--- src/rtl/if_prefetch_buf_pkg.sv ---
// Shared constants, types and helpers for the instruction-fetch prefetch buffer.
package if_prefetch_buf_pkg;

  localparam logic [31:0] PC_STEP      = 32'd4;
  localparam logic [31:0] INST_NOP     = 32'h0000_0000;
  localparam logic [31:0] RESET_PC_DEF = 32'h0000_0000;

  // Fetch is halted when the buffer is full without a pop, or a redirect is held.
  typedef enum logic {
    StFetch = 1'b0,
    StHalt  = 1'b1
  } pf_state_e;

  function automatic int unsigned clog2(input int unsigned n);
    int unsigned r;
    r = 0;
    for (int unsigned i = 0; i < 32; i++) begin
      if ((32'd1 << r) < n) begin
        r = r + 1;
      end
    end
    return r;
  endfunction

endpackage

--- src/rtl/if_prefetch_buf_pf_fifo.sv ---
// pf_fifo: synchronous {pc, inst} FIFO with single-cycle flush and combinational head read.
module if_prefetch_buf_pf_fifo
  import if_prefetch_buf_pkg::*;
#(
  parameter int unsigned DEPTH = 4
) (
  input  logic                   clk_in,
  input  logic                   reset,
  input  logic                   flush,
  input  logic                   push,
  input  logic [63:0]            wdata,
  input  logic                   pop,
  output logic [63:0]            rdata,
  output logic [clog2(DEPTH):0]  count
);

  localparam int unsigned AW = clog2(DEPTH);

  logic [63:0]   mem_q [DEPTH];
  logic [AW-1:0] head_q, head_d;
  logic [AW-1:0] tail_q, tail_d;
  logic [AW:0]   count_q, count_d;

  always_comb begin
    head_d  = head_q;
    tail_d  = tail_q;
    count_d = count_q;
    if (flush) begin
      head_d  = '0;
      tail_d  = '0;
      count_d = '0;
    end else begin
      if (push) tail_d = tail_q + 1'b1;
      if (pop)  head_d = head_q + 1'b1;
      unique case ({push, pop})
        2'b10:   count_d = count_q + 1'b1;
        2'b01:   count_d = count_q - 1'b1;
        default: count_d = count_q;
      endcase
    end
  end

  always_ff @(posedge clk_in or negedge reset) begin
    if (!reset) begin
      head_q  <= '0;
      tail_q  <= '0;
      count_q <= '0;
    end else begin
      head_q  <= head_d;
      tail_q  <= tail_d;
      count_q <= count_d;
    end
  end

  // Storage needs no reset: the head is only observed while count is non-zero.
  always_ff @(posedge clk_in) begin
    if (push && !flush) begin
      mem_q[tail_q] <= wdata;
    end
  end

  assign rdata = mem_q[head_q];
  assign count = count_q;

endmodule

--- src/rtl/if_prefetch_buf.sv ---
// Instruction-fetch prefetch buffer: sequential imem reads queued as {pc, inst} with redirect flush.
module if_prefetch_buf
  import if_prefetch_buf_pkg::*;
#(
  parameter int unsigned DEPTH    = 4,
  parameter logic [31:0] RESET_PC = RESET_PC_DEF
) (
  input  logic                   clk_in,
  input  logic                   reset,
  input  logic                   redirect_valid,
  input  logic [31:0]            redirect_pc,
  output logic [31:0]            imem_addr,
  output logic                   IM_R,
  input  logic [31:0]            imem_data,
  output logic                   out_valid,
  input  logic                   out_ready,
  output logic [31:0]            out_pc,
  output logic [31:0]            out_inst,
  output logic [clog2(DEPTH):0]  count
);

  localparam int unsigned CW = clog2(DEPTH) + 1;
  localparam logic [CW-1:0] FullCnt = CW'(DEPTH);

  logic [31:0] fetch_pc_q, fetch_pc_d;
  logic        pop, push;
  pf_state_e   state;
  logic [63:0] rdata;
  logic [1:0]  unused_rpc_lsb;

  assign unused_rpc_lsb = redirect_pc[1:0];

  always_comb begin
    pop   = out_valid & out_ready;
    state = (redirect_valid || ((count == FullCnt) && !pop)) ? StHalt : StFetch;
    // Gating with reset keeps the read strobe low while reset is held.
    push  = (state == StFetch) & reset;
    fetch_pc_d = fetch_pc_q;
    if (redirect_valid) begin
      fetch_pc_d = {redirect_pc[31:2], 2'b00};
    end else if (push) begin
      fetch_pc_d = fetch_pc_q + PC_STEP;
    end
  end

  always_ff @(posedge clk_in or negedge reset) begin
    if (!reset) begin
      fetch_pc_q <= RESET_PC;
    end else begin
      fetch_pc_q <= fetch_pc_d;
    end
  end

  if_prefetch_buf_pf_fifo #(
    .DEPTH (DEPTH)
  ) u_fifo (
    .clk_in (clk_in),
    .reset  (reset),
    .flush  (redirect_valid),
    .push   (push),
    .wdata  ({fetch_pc_q, imem_data}),
    .pop    (pop),
    .rdata  (rdata),
    .count  (count)
  );

  assign imem_addr = fetch_pc_q;
  assign IM_R      = push;
  assign out_valid = (count != '0);
  assign out_pc    = out_valid ? rdata[63:32] : 32'h0;
  assign out_inst  = out_valid ? rdata[31:0]  : INST_NOP;

endmodule

--- config.mk ---
export PLATFORM = asap7
export DESIGN_NAME = if_prefetch_buf
export DESIGN_NICKNAME = d
export VERILOG_FILES = /design/src/rtl/if_prefetch_buf_pkg.sv /design/src/rtl/if_prefetch_buf_pf_fifo.sv /design/src/rtl/if_prefetch_buf.sv
export SDC_FILE = /design/constraint.sdc
export NUM_CORES = 1
export LEC_CHECK = 0
export BUFFER_PORTS_ARGS = -buffer_cell BUFx2_ASAP7_75t_R
export CELL_PAD_IN_SITES_DETAIL_PLACEMENT = 0
export CELL_PAD_IN_SITES_GLOBAL_PLACEMENT = 1
export CORE_AREA = 0.8 0.8 15.8 30.9
export CORNER = TC
export CTS_CLUSTER_SIZE = 28
export DETAILED_ROUTE_END_ITERATION = 7
export DIE_AREA = 0 0 16.6 31.7
export HOLD_SLACK_MARGIN = 10.0
export PLACE_DENSITY = 0.8
export SYNTH_ARGS = -nofsm -noshare
export SYNTH_HDL_FRONTEND = slang
export SYNTH_SLANG_ARGS = --single-unit
--- constraint.sdc ---
# times in ps, capacitances in fF
create_clock -name clk_in -period 423 [get_ports clk_in]
set_input_delay 63.45 -clock clk_in [delete_from_list [all_inputs] [get_ports clk_in]]
set_output_delay 63.45 -clock clk_in [all_outputs]
set_load 1 [all_outputs]
Word-level counts from Yosys, hierarchy flattened
Memory sizes are Yosys's and may differ from the RTL's.
Index checks and enable logic that the tools add are counted.
{"block": "op_classes", "add_sub_neg": 5, "n_eq_ne": 3, "n_mux": 13, "n_bitwise": 3, "n_reduce_logical": 9}
{"op": "$mux W32", "count": 4}
{"op": "$add A32 B3 Y32 const B", "count": 1}
{"op": "$mux W2", "count": 4}
{"op": "$pmux W3 S2", "count": 1}
{"op": "$reduce_bool A3 Y1", "count": 2}
{"op": "$add A2 B1 Y2 const B", "count": 2}
{"op": "$reduce_bool A2 Y1", "count": 2}
{"op": "$add A3 B1 Y3 const B", "count": 1}
{"op": "$eq A3 B3 Y1 const B", "count": 1}
{"op": "$mux W1", "count": 3}
{"op": "$mux W3", "count": 1}
{"op": "$sub A3 B1 Y3 const B", "count": 1}
{"op": "$and A1 B1 Y1", "count": 2}
{"op": "$eq A2 B1 Y1 const B", "count": 1}
{"op": "$eq A2 B2 Y1 const B", "count": 1}
{"op": "$logic_and A1 B1 Y1", "count": 2}
{"op": "$logic_not A1 Y1", "count": 2}
{"op": "$logic_or A1 B1 Y1", "count": 1}
{"op": "$not A1 Y1", "count": 1}
{"block": "word_totals", "reg_bits": 39, "ramBits": 256, "inputBits": 68, "output_inout_bits": 101, "elab_cells": 38, "n_memories": 1}
{"name": "u_fifo.mem_q", "words": 4, "word_bits": 64, "rd": 1, "rd_clocked_by_memory_dff": 0, "write_ports": 1, "line_no": "if_prefetch_buf_pf_fifo.sv:19", "text": "logic [63:0] mem_q [DEPTH];"}

Depth between registers and ports, before layout
Gate-level depths: netlist of the first run.
{"block": "logic_depth", "word_depth": 11, "ltp_mapped": 9, "depth_no_buf": 5}

Hierarchy
A second synthesis of the first run with hierarchy kept.
{"block": "unflattened", "cells_unflattened": 1658, "hier_area_um2": 209.850}
{"module": "if_prefetch_buf_pf_fifo", "n_inst": 1, "cells_per_inst": 1361, "area_per_inst_um2": 174.231, "seq_area_each_um2": 77.303}
{"module": "if_prefetch_buf", "n_inst": 1, "cells_per_inst": 297, "area_per_inst_um2": 35.619, "seq_area_each_um2": 11.372}

Worst setup path before layout of the first run
Ideal clock, no wire load.
{"block": "synth_timing", "path_kind": "reg2reg", "startpoint": "reg u_fifo.count_q[1], in the netlist u_fifo.count[1]", "endpoint": "mem u_fifo.mem_q[2][53]", "setup_time_ps": 18.5, "arrival_time_ps": 298.3, "required_ps": 404.5, "slack_ps": 106.3, "stages_incl_launch_ff": 10, "path_buffers": 4, "period_less_slack_ps": 316.7, "path_cell_list": "DFFASRHQNx1 > BUFx2 > AND2x2 > AO21x1 > BUFx3 > OR4x1 > BUFx2 > BUFx2 > NAND2x1 > OA21x2"}
{"block": "synth_via", "elab_chain_len": 11, "word_cells_on_any_way": 12, "classes_between": "eq/ne: 1; mux: 3; bitwise: 3; reduce/logical: 5"}
{"item": "start, declared", "line_no": "if_prefetch_buf_pf_fifo.sv:22", "text": "logic [AW:0] count_q, count_d;"}
{"item": "start signal, assigned", "line_no": "if_prefetch_buf_pf_fifo.sv:51", "text": "count_q <= count_d;"}
{"item": "$reduce_bool A3 Y1", "line_no": "if_prefetch_buf.sv:69", "text": "assign out_valid = (count != '0);"}
{"item": "$and A1 B1 Y1", "line_no": "if_prefetch_buf.sv:34", "text": "pop = out_valid & out_ready;"}
{"item": "$logic_not A1 Y1", "line_no": "if_prefetch_buf.sv:35", "text": "state = (redirect_valid || ((count == FullCnt) && !pop)) ? StHalt : StFetch;"}
{"item": "$logic_and A1 B1 Y1 (*)", "line_no": "if_prefetch_buf.sv:35"}
{"item": "$logic_or A1 B1 Y1 (*)", "line_no": "if_prefetch_buf.sv:35"}
{"item": "$mux W1 (*)", "line_no": "if_prefetch_buf.sv:35"}
{"item": "$not A1 Y1 (*)", "line_no": "if_prefetch_buf.sv:37", "text": "push = (state == StFetch) & reset;"}
{"item": "$and A1 B1 Y1 (*)", "line_no": "if_prefetch_buf.sv:37"}
{"item": "$logic_and A1 B1 Y1 (*)", "line_no": "if_prefetch_buf_pf_fifo.sv:57", "text": "if (push && !flush) begin"}
{"item": "$mux W1 (*)", "line_no": "if_prefetch_buf_pf_fifo.sv:57"}
{"item": "$mux W1 (not written as such) (*)", "line_no": "if_prefetch_buf_pf_fifo.sv:58", "text": "mem_q[tail_q] <= wdata;"}
{"item": "end, declared", "line_no": "if_prefetch_buf_pf_fifo.sv:19"}
Every way passes the cells marked *; elsewhere a longest branch is shown, timed or not.

Final worst setup path of the first run
{"block": "layout_timing", "startpoint": "reg u_fifo.head_q[0]", "endpoint": "out out_inst[21]"}
{"block": "layout_via", "elab_chain_len": 2}
{"item": "start, declared", "line_no": "if_prefetch_buf_pf_fifo.sv:20", "text": "logic [AW-1:0] head_q, head_d;"}
{"item": "start signal, assigned", "line_no": "if_prefetch_buf_pf_fifo.sv:45", "text": "head_q <= '0;"}
{"item": "start signal, assigned", "line_no": "if_prefetch_buf_pf_fifo.sv:49", "text": "head_q <= head_d;"}
{"item": "$mem_v2 Z4 W64"}
{"item": "$mux W32", "line_no": "if_prefetch_buf.sv:71", "text": "assign out_inst = out_valid ? rdata[31:0] : INST_NOP;"}
{"item": "end, declared", "line_no": "if_prefetch_buf.sv:18", "text": "output logic [31:0] out_inst,"}
Every way passes these cells.

==> flow_summary.yaml, run 1 <==
global_route:
  grt_pass1_wl_um: 6350
  grt.busiest_layer: "M2"
  overflow: 0
  grtUsagem4: 0.0206
  use_m3: 0.185
  grt_usage: 0.0921
  gr-usage-m2: 0.226
  grt_pass1_vias: 12144
  grt_max_degree: 97
worst_setup_path:
  critPathCaptureType: "primary output"
  cp_slowest_stage_delay_ps: 69
  worst-path-buf-inv: 3
  path_delay_family: "buffers and inverters"
  crit_cells: 6
  r2r-end: "u_fifo.mem_q[1][11]$_DFFE_PP_"
  rrSetupSlack_ps: 70
  worstPathArrival_ps: 344
  crit_chain: "BUFx6f, BUFx6f, NAND2x1, OA211x2, OA21x2, BUFx2"
  slowest_stage: "DFFASRHQNx1"
  crit_type: "flip-flop to primary output"
  required_ps: 360
  worstPathMaxFanout: 45
  worstSetupStartpointType: "flip-flop"
  r2r_cells: 6
  worst_path_most_repeated_cell: "BUFx6f"
  r2r-start: "u_fifo.count[1]$_DFFE_PN0P_"
power_and_ir_drop:
  p_int_mw: 2.00
  combPwrFrac: 0.299
  ir_worst_vdd_mv: 5.22
  p_leak_nw: 192
  pwr-share-seq: 0.472
  p_per_area_nw_per_um2: 12400
  swShare: 0.282
  power_frac_clock: 0.229
  switchingPower_mw: 0.785
  p_total_mw: 2.78
route:
  vias: 13593
  wl_um: 4080
  routed_via_density: 6.89
  dr.pass1.iters: 4
  route.detailed.drc: 0
  antenna_left: 0
  dr.first_iter.drc_count: 248
  post_drt_wl_per_cell_um: 2.07
timing:
  fin_crit_sh: 0.964
  grt_setup_unrepaired: "false"
  period_minus_slack_ps: 408
  finalHoldViolCount: 0
  relSlewSlack: 0.566
  final.setup.tns_ps: 0
  max_freq_mhz: 2450
  drv_slew: 0
  finClkSkew_ps: 8.62
  setup-violations-final: 0
  worstMarginPinSlew_ps: 139
finish:
  utilization: 0.501
  antenna_cells: 0
  drive_gt1_frac: 0.411
  synthToLayoutAreaGrowth_pct: 12.7
  layout.cells.non_filler: 1973
  final_net_count: 1809
  fill_cells: 2361
yosys:
  synth_largest_area_cell: "DFFHQNx1"
  yosysMostFrequentCell: "NAND2x1"
  synth_ff_type: "DFFHQNx1"
  yosys.area_share.simple: 0.212
  ys_types: 31
  synth_area_um2: 199
  synth_cells: 1565
  synth_area_per_cell_um2: 0.127
  ys_ff_latch: 285
  async_reset_ff_frac: 0.130
  synth_common_cells: "NAND2x1, DFFHQNx1, OA21x2"
  synth_area_leaders: "DFFHQNx1, NAND2x1, OA21x2"
  synth.yosys.seq_area_share: 0.433
  synth_comb_area_leader: "compound AO/OA/AOI/OAI gates"
  ys_warn_count: 1
  synth-compound-area-share: 0.252
  synthAdderAreaFrac: 0
  synth_top_area_share: 0.363
  yosys.area_share.xor_xnor: 0.0153
floorplan:
  rows: 111
  core_um2: 448
  initial_utilization: 0.445
  die_w_um: 16.6
  ioPinCount: 169
  die_area_um2: 526
  fp.dieH_um: 31.7
place:
  dp_cells: 1886
  gp_congestion: 0.535
  place_hpwl_um: 2530
  port_buffers: 162
clock_tree:
  cts_sinks: 285
  htreeDepth: 1
  clockBufferDepth: 3
  cts_root_buf: "BUFx8"
  cts_tree: "done"
  clkTransAtPathRegs_ps: 19
  cts_made_buffers: 16
  worstSkewPairLatency_ps: 86
min_path:
  worstHoldPathType: "primary input to flip-flop"
  hold_end: "imem_addr[19]$_DFFE_PN0P_"
  worstHoldStart: "redirect_pc[19]"
  hold_depth: 3
status:
  status: "finished clean"
job:
  drv_cap: 0
==> placed cells by master (no fill, tap or decap), types with 3 or more instances in the layout <==
cell type	Yosys	routed
TIELOx1	1	4
BUFx16f	0	14
OR4x1	16	16
NAND2x2	0	4
DFFHQNx1	248	248
DFFASRHQNx1	37	37
OA21x2	188	188
BUFx8	0	3
BUFx2	118	224
BUFx3	14	19
BUFx6f	2	10
AND2x2	86	86
AO22x1	4	4
INVx1	165	164
AND3x1	9	9
AO21x1	150	150
NOR2x1	70	70
NAND2x1	253	249
OR2x2	8	8
NOR3x1	3	3
OR5x1	9	9
BUFx4f	0	3
OR3x1	16	16
BUFx24	0	3
XNOR2x2	19	19
OA211x2	129	129
TIEHIx1	1	37
OAI21x1	9	9
==> registers in the layout, summed over array words and instances, names as in the netlist <==
| signal | cells |
|---|---|
| u_fifo.mem_q | 248 |
| imem_addr | 30 |
| u_fifo.count | 3 |
| u_fifo.head_q | 2 |
| u_fifo.tail_q | 2 |
==> through the flow <==
step                hold WS, ps  cell area [um^2]  setup WS [ps]
detailed placement         64.6               213           68.3
CTS                        10.2               224           2.87
floorplan                  42.3               201            106
finish                     14.2               225           15.1
global placement           64.5               213           68.7
global route               10.2               225           1.99
==> power by group through the flow <==
| stage | clock (mW) | combinational [mW] | sequential (mW) |
|---|---|---|---|
| finish | 0.636 | 0.833 | 1.31 |
| CTS | 0.646 | 0.836 | 1.31 |
| global route | 0.666 | 0.885 | 1.33 |
| global placement | 0 | 0.819 | 1.34 |
| floorplan | 0 | 0.703 | 1.32 |
| detailed placement | 0 | 0.821 | 1.34 |
==> worst max path at each step <==
stage | start | endpoint
2_1_floorplan | u_fifo.count[1]$_DFFE_PN0P_ | u_fifo.mem_q[2][53]$_DFFE_PP_
3_3_place_gp | reset | u_fifo.mem_q[1][14]$_DFFE_PP_
3_5_place_dp | reset | u_fifo.mem_q[1][11]$_DFFE_PP_
4_1_cts | u_fifo.count[1]$_DFFE_PN0P_ | out_inst[25]
5_1_grt | u_fifo.head_q[1]$_DFFE_PN0P_ | out_inst[25]
6_report | u_fifo.head_q[0]$_DFFE_PN0P_ | out_inst[21]
==> per-layer routing <==
layer	part of all wire	wire length (um)
M6	0	0
M2	0.42	1690
M7	0	0
M3	0.47	1940
M5	0.021	86
M4	0.088	361
==> area by class of cell <==
class	instances	area (um^2)	area share
clock buffer	26	6.98	0.0311
clock inverter	2	0.292	0.00130
inverter	165	7.25	0.0323
multi-input combinational	979	95.7	0.426
sequential	285	86.3	0.385
tap	222	6.47	0.0288
tie	41	1.79	0.00799
timing repair buffer	253	19.7	0.0876
==> logic make-up after synthesis <==
logic type / count (synthesis)
and+or+nand+nor: 473
other: 2
AOI/OAI and AO/OA: 487
buffers and inverters: 299
DFF: 285
xor gates and xnor gates: 19
==> worst register-to-register path: stages, from the launching register on <==
cell,delay [ps]
DFFASRHQNx1,92
AND2x2,40
AO21x1,28
BUFx3,46
OR4x1,48
BUFx3,44
AO21x1,48
==> timing repair <==
action | in CTS | in global routing
gates resized for setup | 2 | 7
endpoints found under the setup margin | 5 | 54
hold buffers | 57 | 2
setup buffers | 0 | 0
hold endpoints to repair | 93 | 2
cloned | 0 | 0
Note: power is estimated with default switching activity, not from simulation.
==> inputs of run 2 (changes only) <==
==> constraint.sdc (replaced) <==
# times in ps, capacitances in fF
create_clock -name clk_in -period 520 [get_ports clk_in]
set_input_delay 78 -clock clk_in [delete_from_list [all_inputs] [get_ports clk_in]]
set_output_delay 78 -clock clk_in [all_outputs]
set_load 1 [all_outputs]
==> flow_summary.yaml, run 2 (synthesized netlist as in run 1, its figures left out) <==
place:
  place_hpwl_um: 2440
  port_buffers: 162
  pre_cts_ws_ps: 131
  placed_cell_area_um2: 212
  gp_congestion: 0.530
floorplan:
  die_w_um: 16.6
  ioPinCount: 169
  rows: 111
  fp.dieH_um: 31.7
  die_area_um2: 526
  initial_utilization: 0.445
  core_um2: 448
worst_setup_path:
  worstPathMaxFanout: 120
  r2r-start: "imem_addr[4]$_DFFE_PN0P_"
  timing.critical_path.from: "u_fifo.head_q[0]$_DFFE_PN0P_"
  worstSetupStartpointType: "flip-flop"
  worstPathArrival_ps: 413
  critPathCaptureType: "primary output"
  required_ps: 442
  crit_type: "flip-flop to primary output"
finish:
  antenna_cells: 0
  final_cell_mix: "NAND2x1, DFFHQNx1, OA21x2"
  synthToLayoutAreaGrowth_pct: 9.98
  largest_reg_flops: 248
  utilization: 0.489
  final_net_count: 1750
  drive_gt1_frac: 0.388
  largest-register: "u_fifo.mem_q"
  layout_commonest_cell: "NAND2x1"
  final_area_um2: 219
power_and_ir_drop:
  swShare: 0.284
  switchingPower_mw: 0.633
  p_per_area_nw_per_um2: 10200
  p_int_mw: 1.60
  pwr-share-seq: 0.479
  combPwrFrac: 0.299
  p_leak_nw: 185
  ir_worst_vdd_mv: 4.06
  power_frac_clock: 0.222
clock_tree:
  cts_made_buffers: 16
  htreeDepth: 1
  ctsResizeCount: 0
  worstSkewPairLatency_ps: 86
  cts_sinks: 285
  postCtsSetupBuffers: 0
  cts_tree: "done"
  cts_root_buf: "BUFx8"
  clkTransAtPathRegs_ps: 18
  clockBufferDepth: 3
job:
  drv_cap: 0
timing:
  relSlewSlack: 0.112
  max_freq_mhz: 2040
  fin_crit_sh: 0.943
  drv_slew: 0
  worstMarginPinSlew_ps: 284
  hold_slack_ps: 14.5
  fin_ws_ps: 29.4
  finClkSkew_ps: 8.15
  finalHoldViolCount: 0
  setup-violations-final: 0
  period_minus_slack_ps: 491
  final.setup.tns_ps: 0
  grt_setup_unrepaired: "false"
route:
  antenna_left: 0
  route.detailed.drc: 0
  dr.first_iter.drc_count: 195
  routed_via_density: 6.90
  vias: 13210
  dr.pass1.iters: 4
  post_drt_wl_per_cell_um: 2.09
  wl_um: 4000
status:
  status: "finished clean"
min_path:
  worstHoldPathType: "primary input to flip-flop"
  worstHoldStart: "redirect_pc[27]"
global_route:
  grt_pass1_vias: 11764
  grt_usage: 0.0905
  overflow: 0
  grt_pass1_wl_um: 6220
  grt_max_degree: 121
[run 2: cell count changes in the layout (fill, tap and decap cells not counted)]
| cell | change |
|---|---|
| NAND2x2 | -4 |
| INVx13 | -1 |
| BUFx5 | -1 |
| BUFx3 | -1 |
| BUFx24 | -1 |
| BUFx2 | -48 |
| NAND2x1 | +4 |
| BUFx4f | -3 |
| INVx2 | +1 |
| BUFx6f | -6 |
| CKINVDCx11 | +1 |
[run 2: through the flow]
step / instances / total power, mW
after floorplan: 1604 / 1.65
after global placement: 1877 / 1.75
after detailed placement: 1877 / 1.75
after CTS: 1910 / 2.24
after global routing: 1914 / 2.30
final: 1914 / 2.23
[run 2: layer usage]
layer	wire, um	GRT usage	vias to the layer above
M1	-	-	5314
M2	1690	0.224	7193
M3	1850	0.177	643
M4	370	0.0242	60
M5	81	0.0161	0
M6	0	0	0
M7	0	0	-
[run 2: worst max-delay path: stages (launching register included)]
cell and delay [ps]:
DFFASRHQNx1 73, BUFx10 43, OA211x2 81, OA21x2 26
BUFx2 20
[run 2: worst paths after layout]
kind | cells past startpoint | slack (ps) | endpoint
worst min-delay path | 2 | 14 | imem_addr[27]$_DFFE_PN0P_
worst max-delay path | 4 | 29 | out_inst[11]
worst min register to register | 2 | 65 | u_fifo.mem_q[1][1]$_DFFE_PP_
worst max register to register | 5 | 149 | imem_addr[26]$_DFFE_PN0P_
max in group asynchronous | 3 | 409 | imem_addr[7]$_DFFE_PN0P_
min in group asynchronous | 2 | 15 | imem_addr[15]$_DFFE_PN0P_
[run 2: power by group through the flow]
stage | clock (mW) | sequential (mW) | combinational (mW)
3_5_place_dp | 0 | 1.09 | 0.662
2_1_floorplan | 0 | 1.07 | 0.572
4_1_cts | 0.501 | 1.07 | 0.668
5_1_grt | 0.519 | 1.08 | 0.706
3_3_place_gp | 0 | 1.09 | 0.661
6_report | 0.495 | 1.07 | 0.666
[run 2: layout make-up]
class / count / area [um^2]
Fill cell: 2452 / 229
Inverter: 165 / 7.23
Timing Repair Buffer: 194 / 14.8
Tap cell: 222 / 6.47
Clock inverter: 3 / 0.525
Tie cell: 41 / 1.79
Sequential cell: 285 / 86.3
Multi-Input combinational cell: 979 / 95.5
Clock buffer: 25 / 6.46
[run 2: repair_timing]
action                     CTS  global route
hold buffers                 5             4
setup endpoints to repair    0             0
hold endpoints to repair    19             4
==> inputs of run 3 (changes only) <==
--- a/config.mk
+++ b/config.mk
@@ -8,13 +8,13 @@
 export BUFFER_PORTS_ARGS = -buffer_cell BUFx2_ASAP7_75t_R
 export CELL_PAD_IN_SITES_DETAIL_PLACEMENT = 0
 export CELL_PAD_IN_SITES_GLOBAL_PLACEMENT = 1
-export CORE_AREA = 0.8 0.8 15.8 30.9
+export CORE_AREA = 0.8 0.8 19.2 37.6
 export CORNER = TC
 export CTS_CLUSTER_SIZE = 28
 export DETAILED_ROUTE_END_ITERATION = 7
-export DIE_AREA = 0 0 16.6 31.7
+export DIE_AREA = 0 0 20 38.4
 export HOLD_SLACK_MARGIN = 10.0
-export PLACE_DENSITY = 0.8
+export PLACE_DENSITY = 0.59
 export SYNTH_ARGS = -nofsm -noshare
 export SYNTH_HDL_FRONTEND = slang
 export SYNTH_SLANG_ARGS = --single-unit
==> flow_summary.yaml, run 3 (synthesized netlist as in run 1, its figures left out) <==
finish:
  ff_latch_area_um2: 86.3
  final_cell_mix: "NAND2x1, DFFHQNx1, OA21x2"
  drive_gt1_frac: 0.387
  final_net_count: 1749
  multi_input_area_um2: 95.5
  fill_cells: 3320
  synthToLayoutAreaGrowth_pct: 10.4
  largest-register: "u_fifo.mem_q"
  layout_commonest_cell: "NAND2x1"
  largest_reg_flops: 248
  antenna_cells: 0
global_route:
  grt_pass1_vias: 11850
  grt_pass1_wl_um: 6820
  grt_max_degree: 151
  grt_usage: 0.0698
  overflow: 0
timing:
  finClkSkew_ps: 9.89
  worstMarginPinSlew_ps: 240
  fin_crit_sh: 0.904
  final.setup.tns_ps: 0
  max_freq_mhz: 2130
  relSlewSlack: 0.251
  period_minus_slack_ps: 470
  grt_setup_unrepaired: "false"
  drv_slew: 0
  hold_slack_ps: 15.6
  finalHoldViolCount: 0
  setup-violations-final: 0
clock_tree:
  cts_root_buf: "BUFx8"
  clkTransAtPathRegs_ps: 18
  cts_tree: "done"
  cts_made_buffers: 17
  htreeDepth: 1
  cts_sinks: 285
  worstSkewPairLatency_ps: 87
  clockBufferDepth: 3
worst_setup_path:
  r2r_cells: 5
  worstSetupStartpointType: "flip-flop"
  path_delay_family: "flip-flops"
  cp_slowest_stage_delay_ps: 75
  crit_type: "flip-flop to primary output"
  r2r-start: "imem_addr[3]$_DFFE_PN0P_"
  rrSetupSlack_ps: 143
  required_ps: 442
  worstPathMaxFanout: 150
  slowest_stage: "DFFASRHQNx1"
  critPathCaptureType: "primary output"
  crit_chain: "BUFx24, NAND2x1, OA211x2, OA21x2, BUFx2"
  worst-path-buf-inv: 2
  worstPathArrival_ps: 392
  r2r-end: "imem_addr[26]$_DFFE_PN0P_"
floorplan:
  ioPinCount: 169
  initial_utilization: 0.296
  rows: 136
  die_w_um: 20
  die_area_um2: 768
  fp.dieH_um: 38.4
  core_um2: 674
min_path:
  hold_depth: 2
  hold_end: "imem_addr[27]$_DFFE_PN0P_"
  worstHoldPathType: "primary input to flip-flop"
  worstHoldStart: "redirect_pc[27]"
place:
  gp_congestion: 0.520
  place_hpwl_um: 2730
  port_buffers: 162
route:
  m4WireLength_um: 326
  wl_m3_um: 2010
  wl_um: 4570
  route.detailed.drc: 0
  antenna_left: 0
  routed_via_density: 6.79
  wl_m2_um: 2140
  vias: 13308
  dr.first_iter.drc_count: 202
  dr.pass1.iters: 4
  post_drt_wl_per_cell_um: 2.33
status:
  status: "finished clean"
job:
  drv_cap: 0
power_and_ir_drop:
  p_leak_nw: 184
  p_per_area_nw_per_um2: 10000
  ir_worst_vdd_mv: 2.43
[run 3: cell types whose count changed in the layout (fill, tap and decap cells not counted), moves of 2 or more]
cell	change
BUFx6f	+2
BUFx4f	+2
BUFx2	-3
BUFx3	-4
[run 3: power by group]
group | switching (mW) | total, mW | internal [mW] | leakage (nW)
Sequential | 0.118 | 1.07 | 0.951 | 62.9
Clock | 0.230 | 0.471 | 0.241 | 9.47
Combinational | 0.289 | 0.671 | 0.382 | 112
[run 3: worst register-to-register path, stage by stage (launching register included)]
cell and delay [ps]:
DFFASRHQNx1 87, OR5x1 95, OR2x2 61, OR5x1 67, OA21x2 31, AO22x1 25
[run 3: worst max-delay path by stage]
stage | start | to | cells past startpoint
final | u_fifo.head_q[0]$_DFFE_PN0P_ | out_inst[15] | 5
after detailed placement | u_fifo.head_q[1]$_DFFE_PN0P_ | out_inst[1] | 4
after CTS | u_fifo.head_q[1]$_DFFE_PN0P_ | out_inst[1] | 4
after global placement | u_fifo.head_q[1]$_DFFE_PN0P_ | out_inst[10] | 4
after global routing | u_fifo.head_q[0]$_DFFE_PN0P_ | out_inst[17] | 5
after floorplan | u_fifo.count[1]$_DFFE_PN0P_ | u_fifo.mem_q[2][53]$_DFFE_PP_ | 9
[run 3: area by class of cell]
cell class                 instances  share of cell area
inverter                         165              0.0329
tie                               41             0.00815
multi-input combinational        979               0.434
timing repair buffer             192              0.0682
tap                              272              0.0360
sequential                       285               0.392
clock buffer                      24              0.0272
clock inverter                     3             0.00126
[run 3: what timing repair did]
action / in CTS / in global routing
resized for setup: 0 / 0
setup endpoints to repair: 0 / 0
hold endpoints to repair: 8 / 1
setup buffers: 0 / 0
hold buffers: 8 / 1
[run 3: per-layer routing]
metal / global-route usage / vias to the layer above / part of all wire
M7: 0 / - / 0
M6: 0 / 0 / 0
M5: 0.0121 / 0 / 0.019
M4: 0.0183 / 57 / 0.071
M3: 0.131 / 460 / 0.44
M2: 0.181 / 7481 / 0.47
M1: - / 5310 / -
[run 3: metrics by stage]
step,setup slack (ps),total power [mW],utilization,instance area [um^2],std cells
global placement,143,1.76,0.316,213,1925
CTS,45.8,2.23,0.326,220,1960
floorplan,203,1.65,-,201,1604
detailed placement,141,1.76,0.316,213,1925
global route,20.7,2.29,0.326,220,1961
finish,50.1,2.21,0.326,220,1961
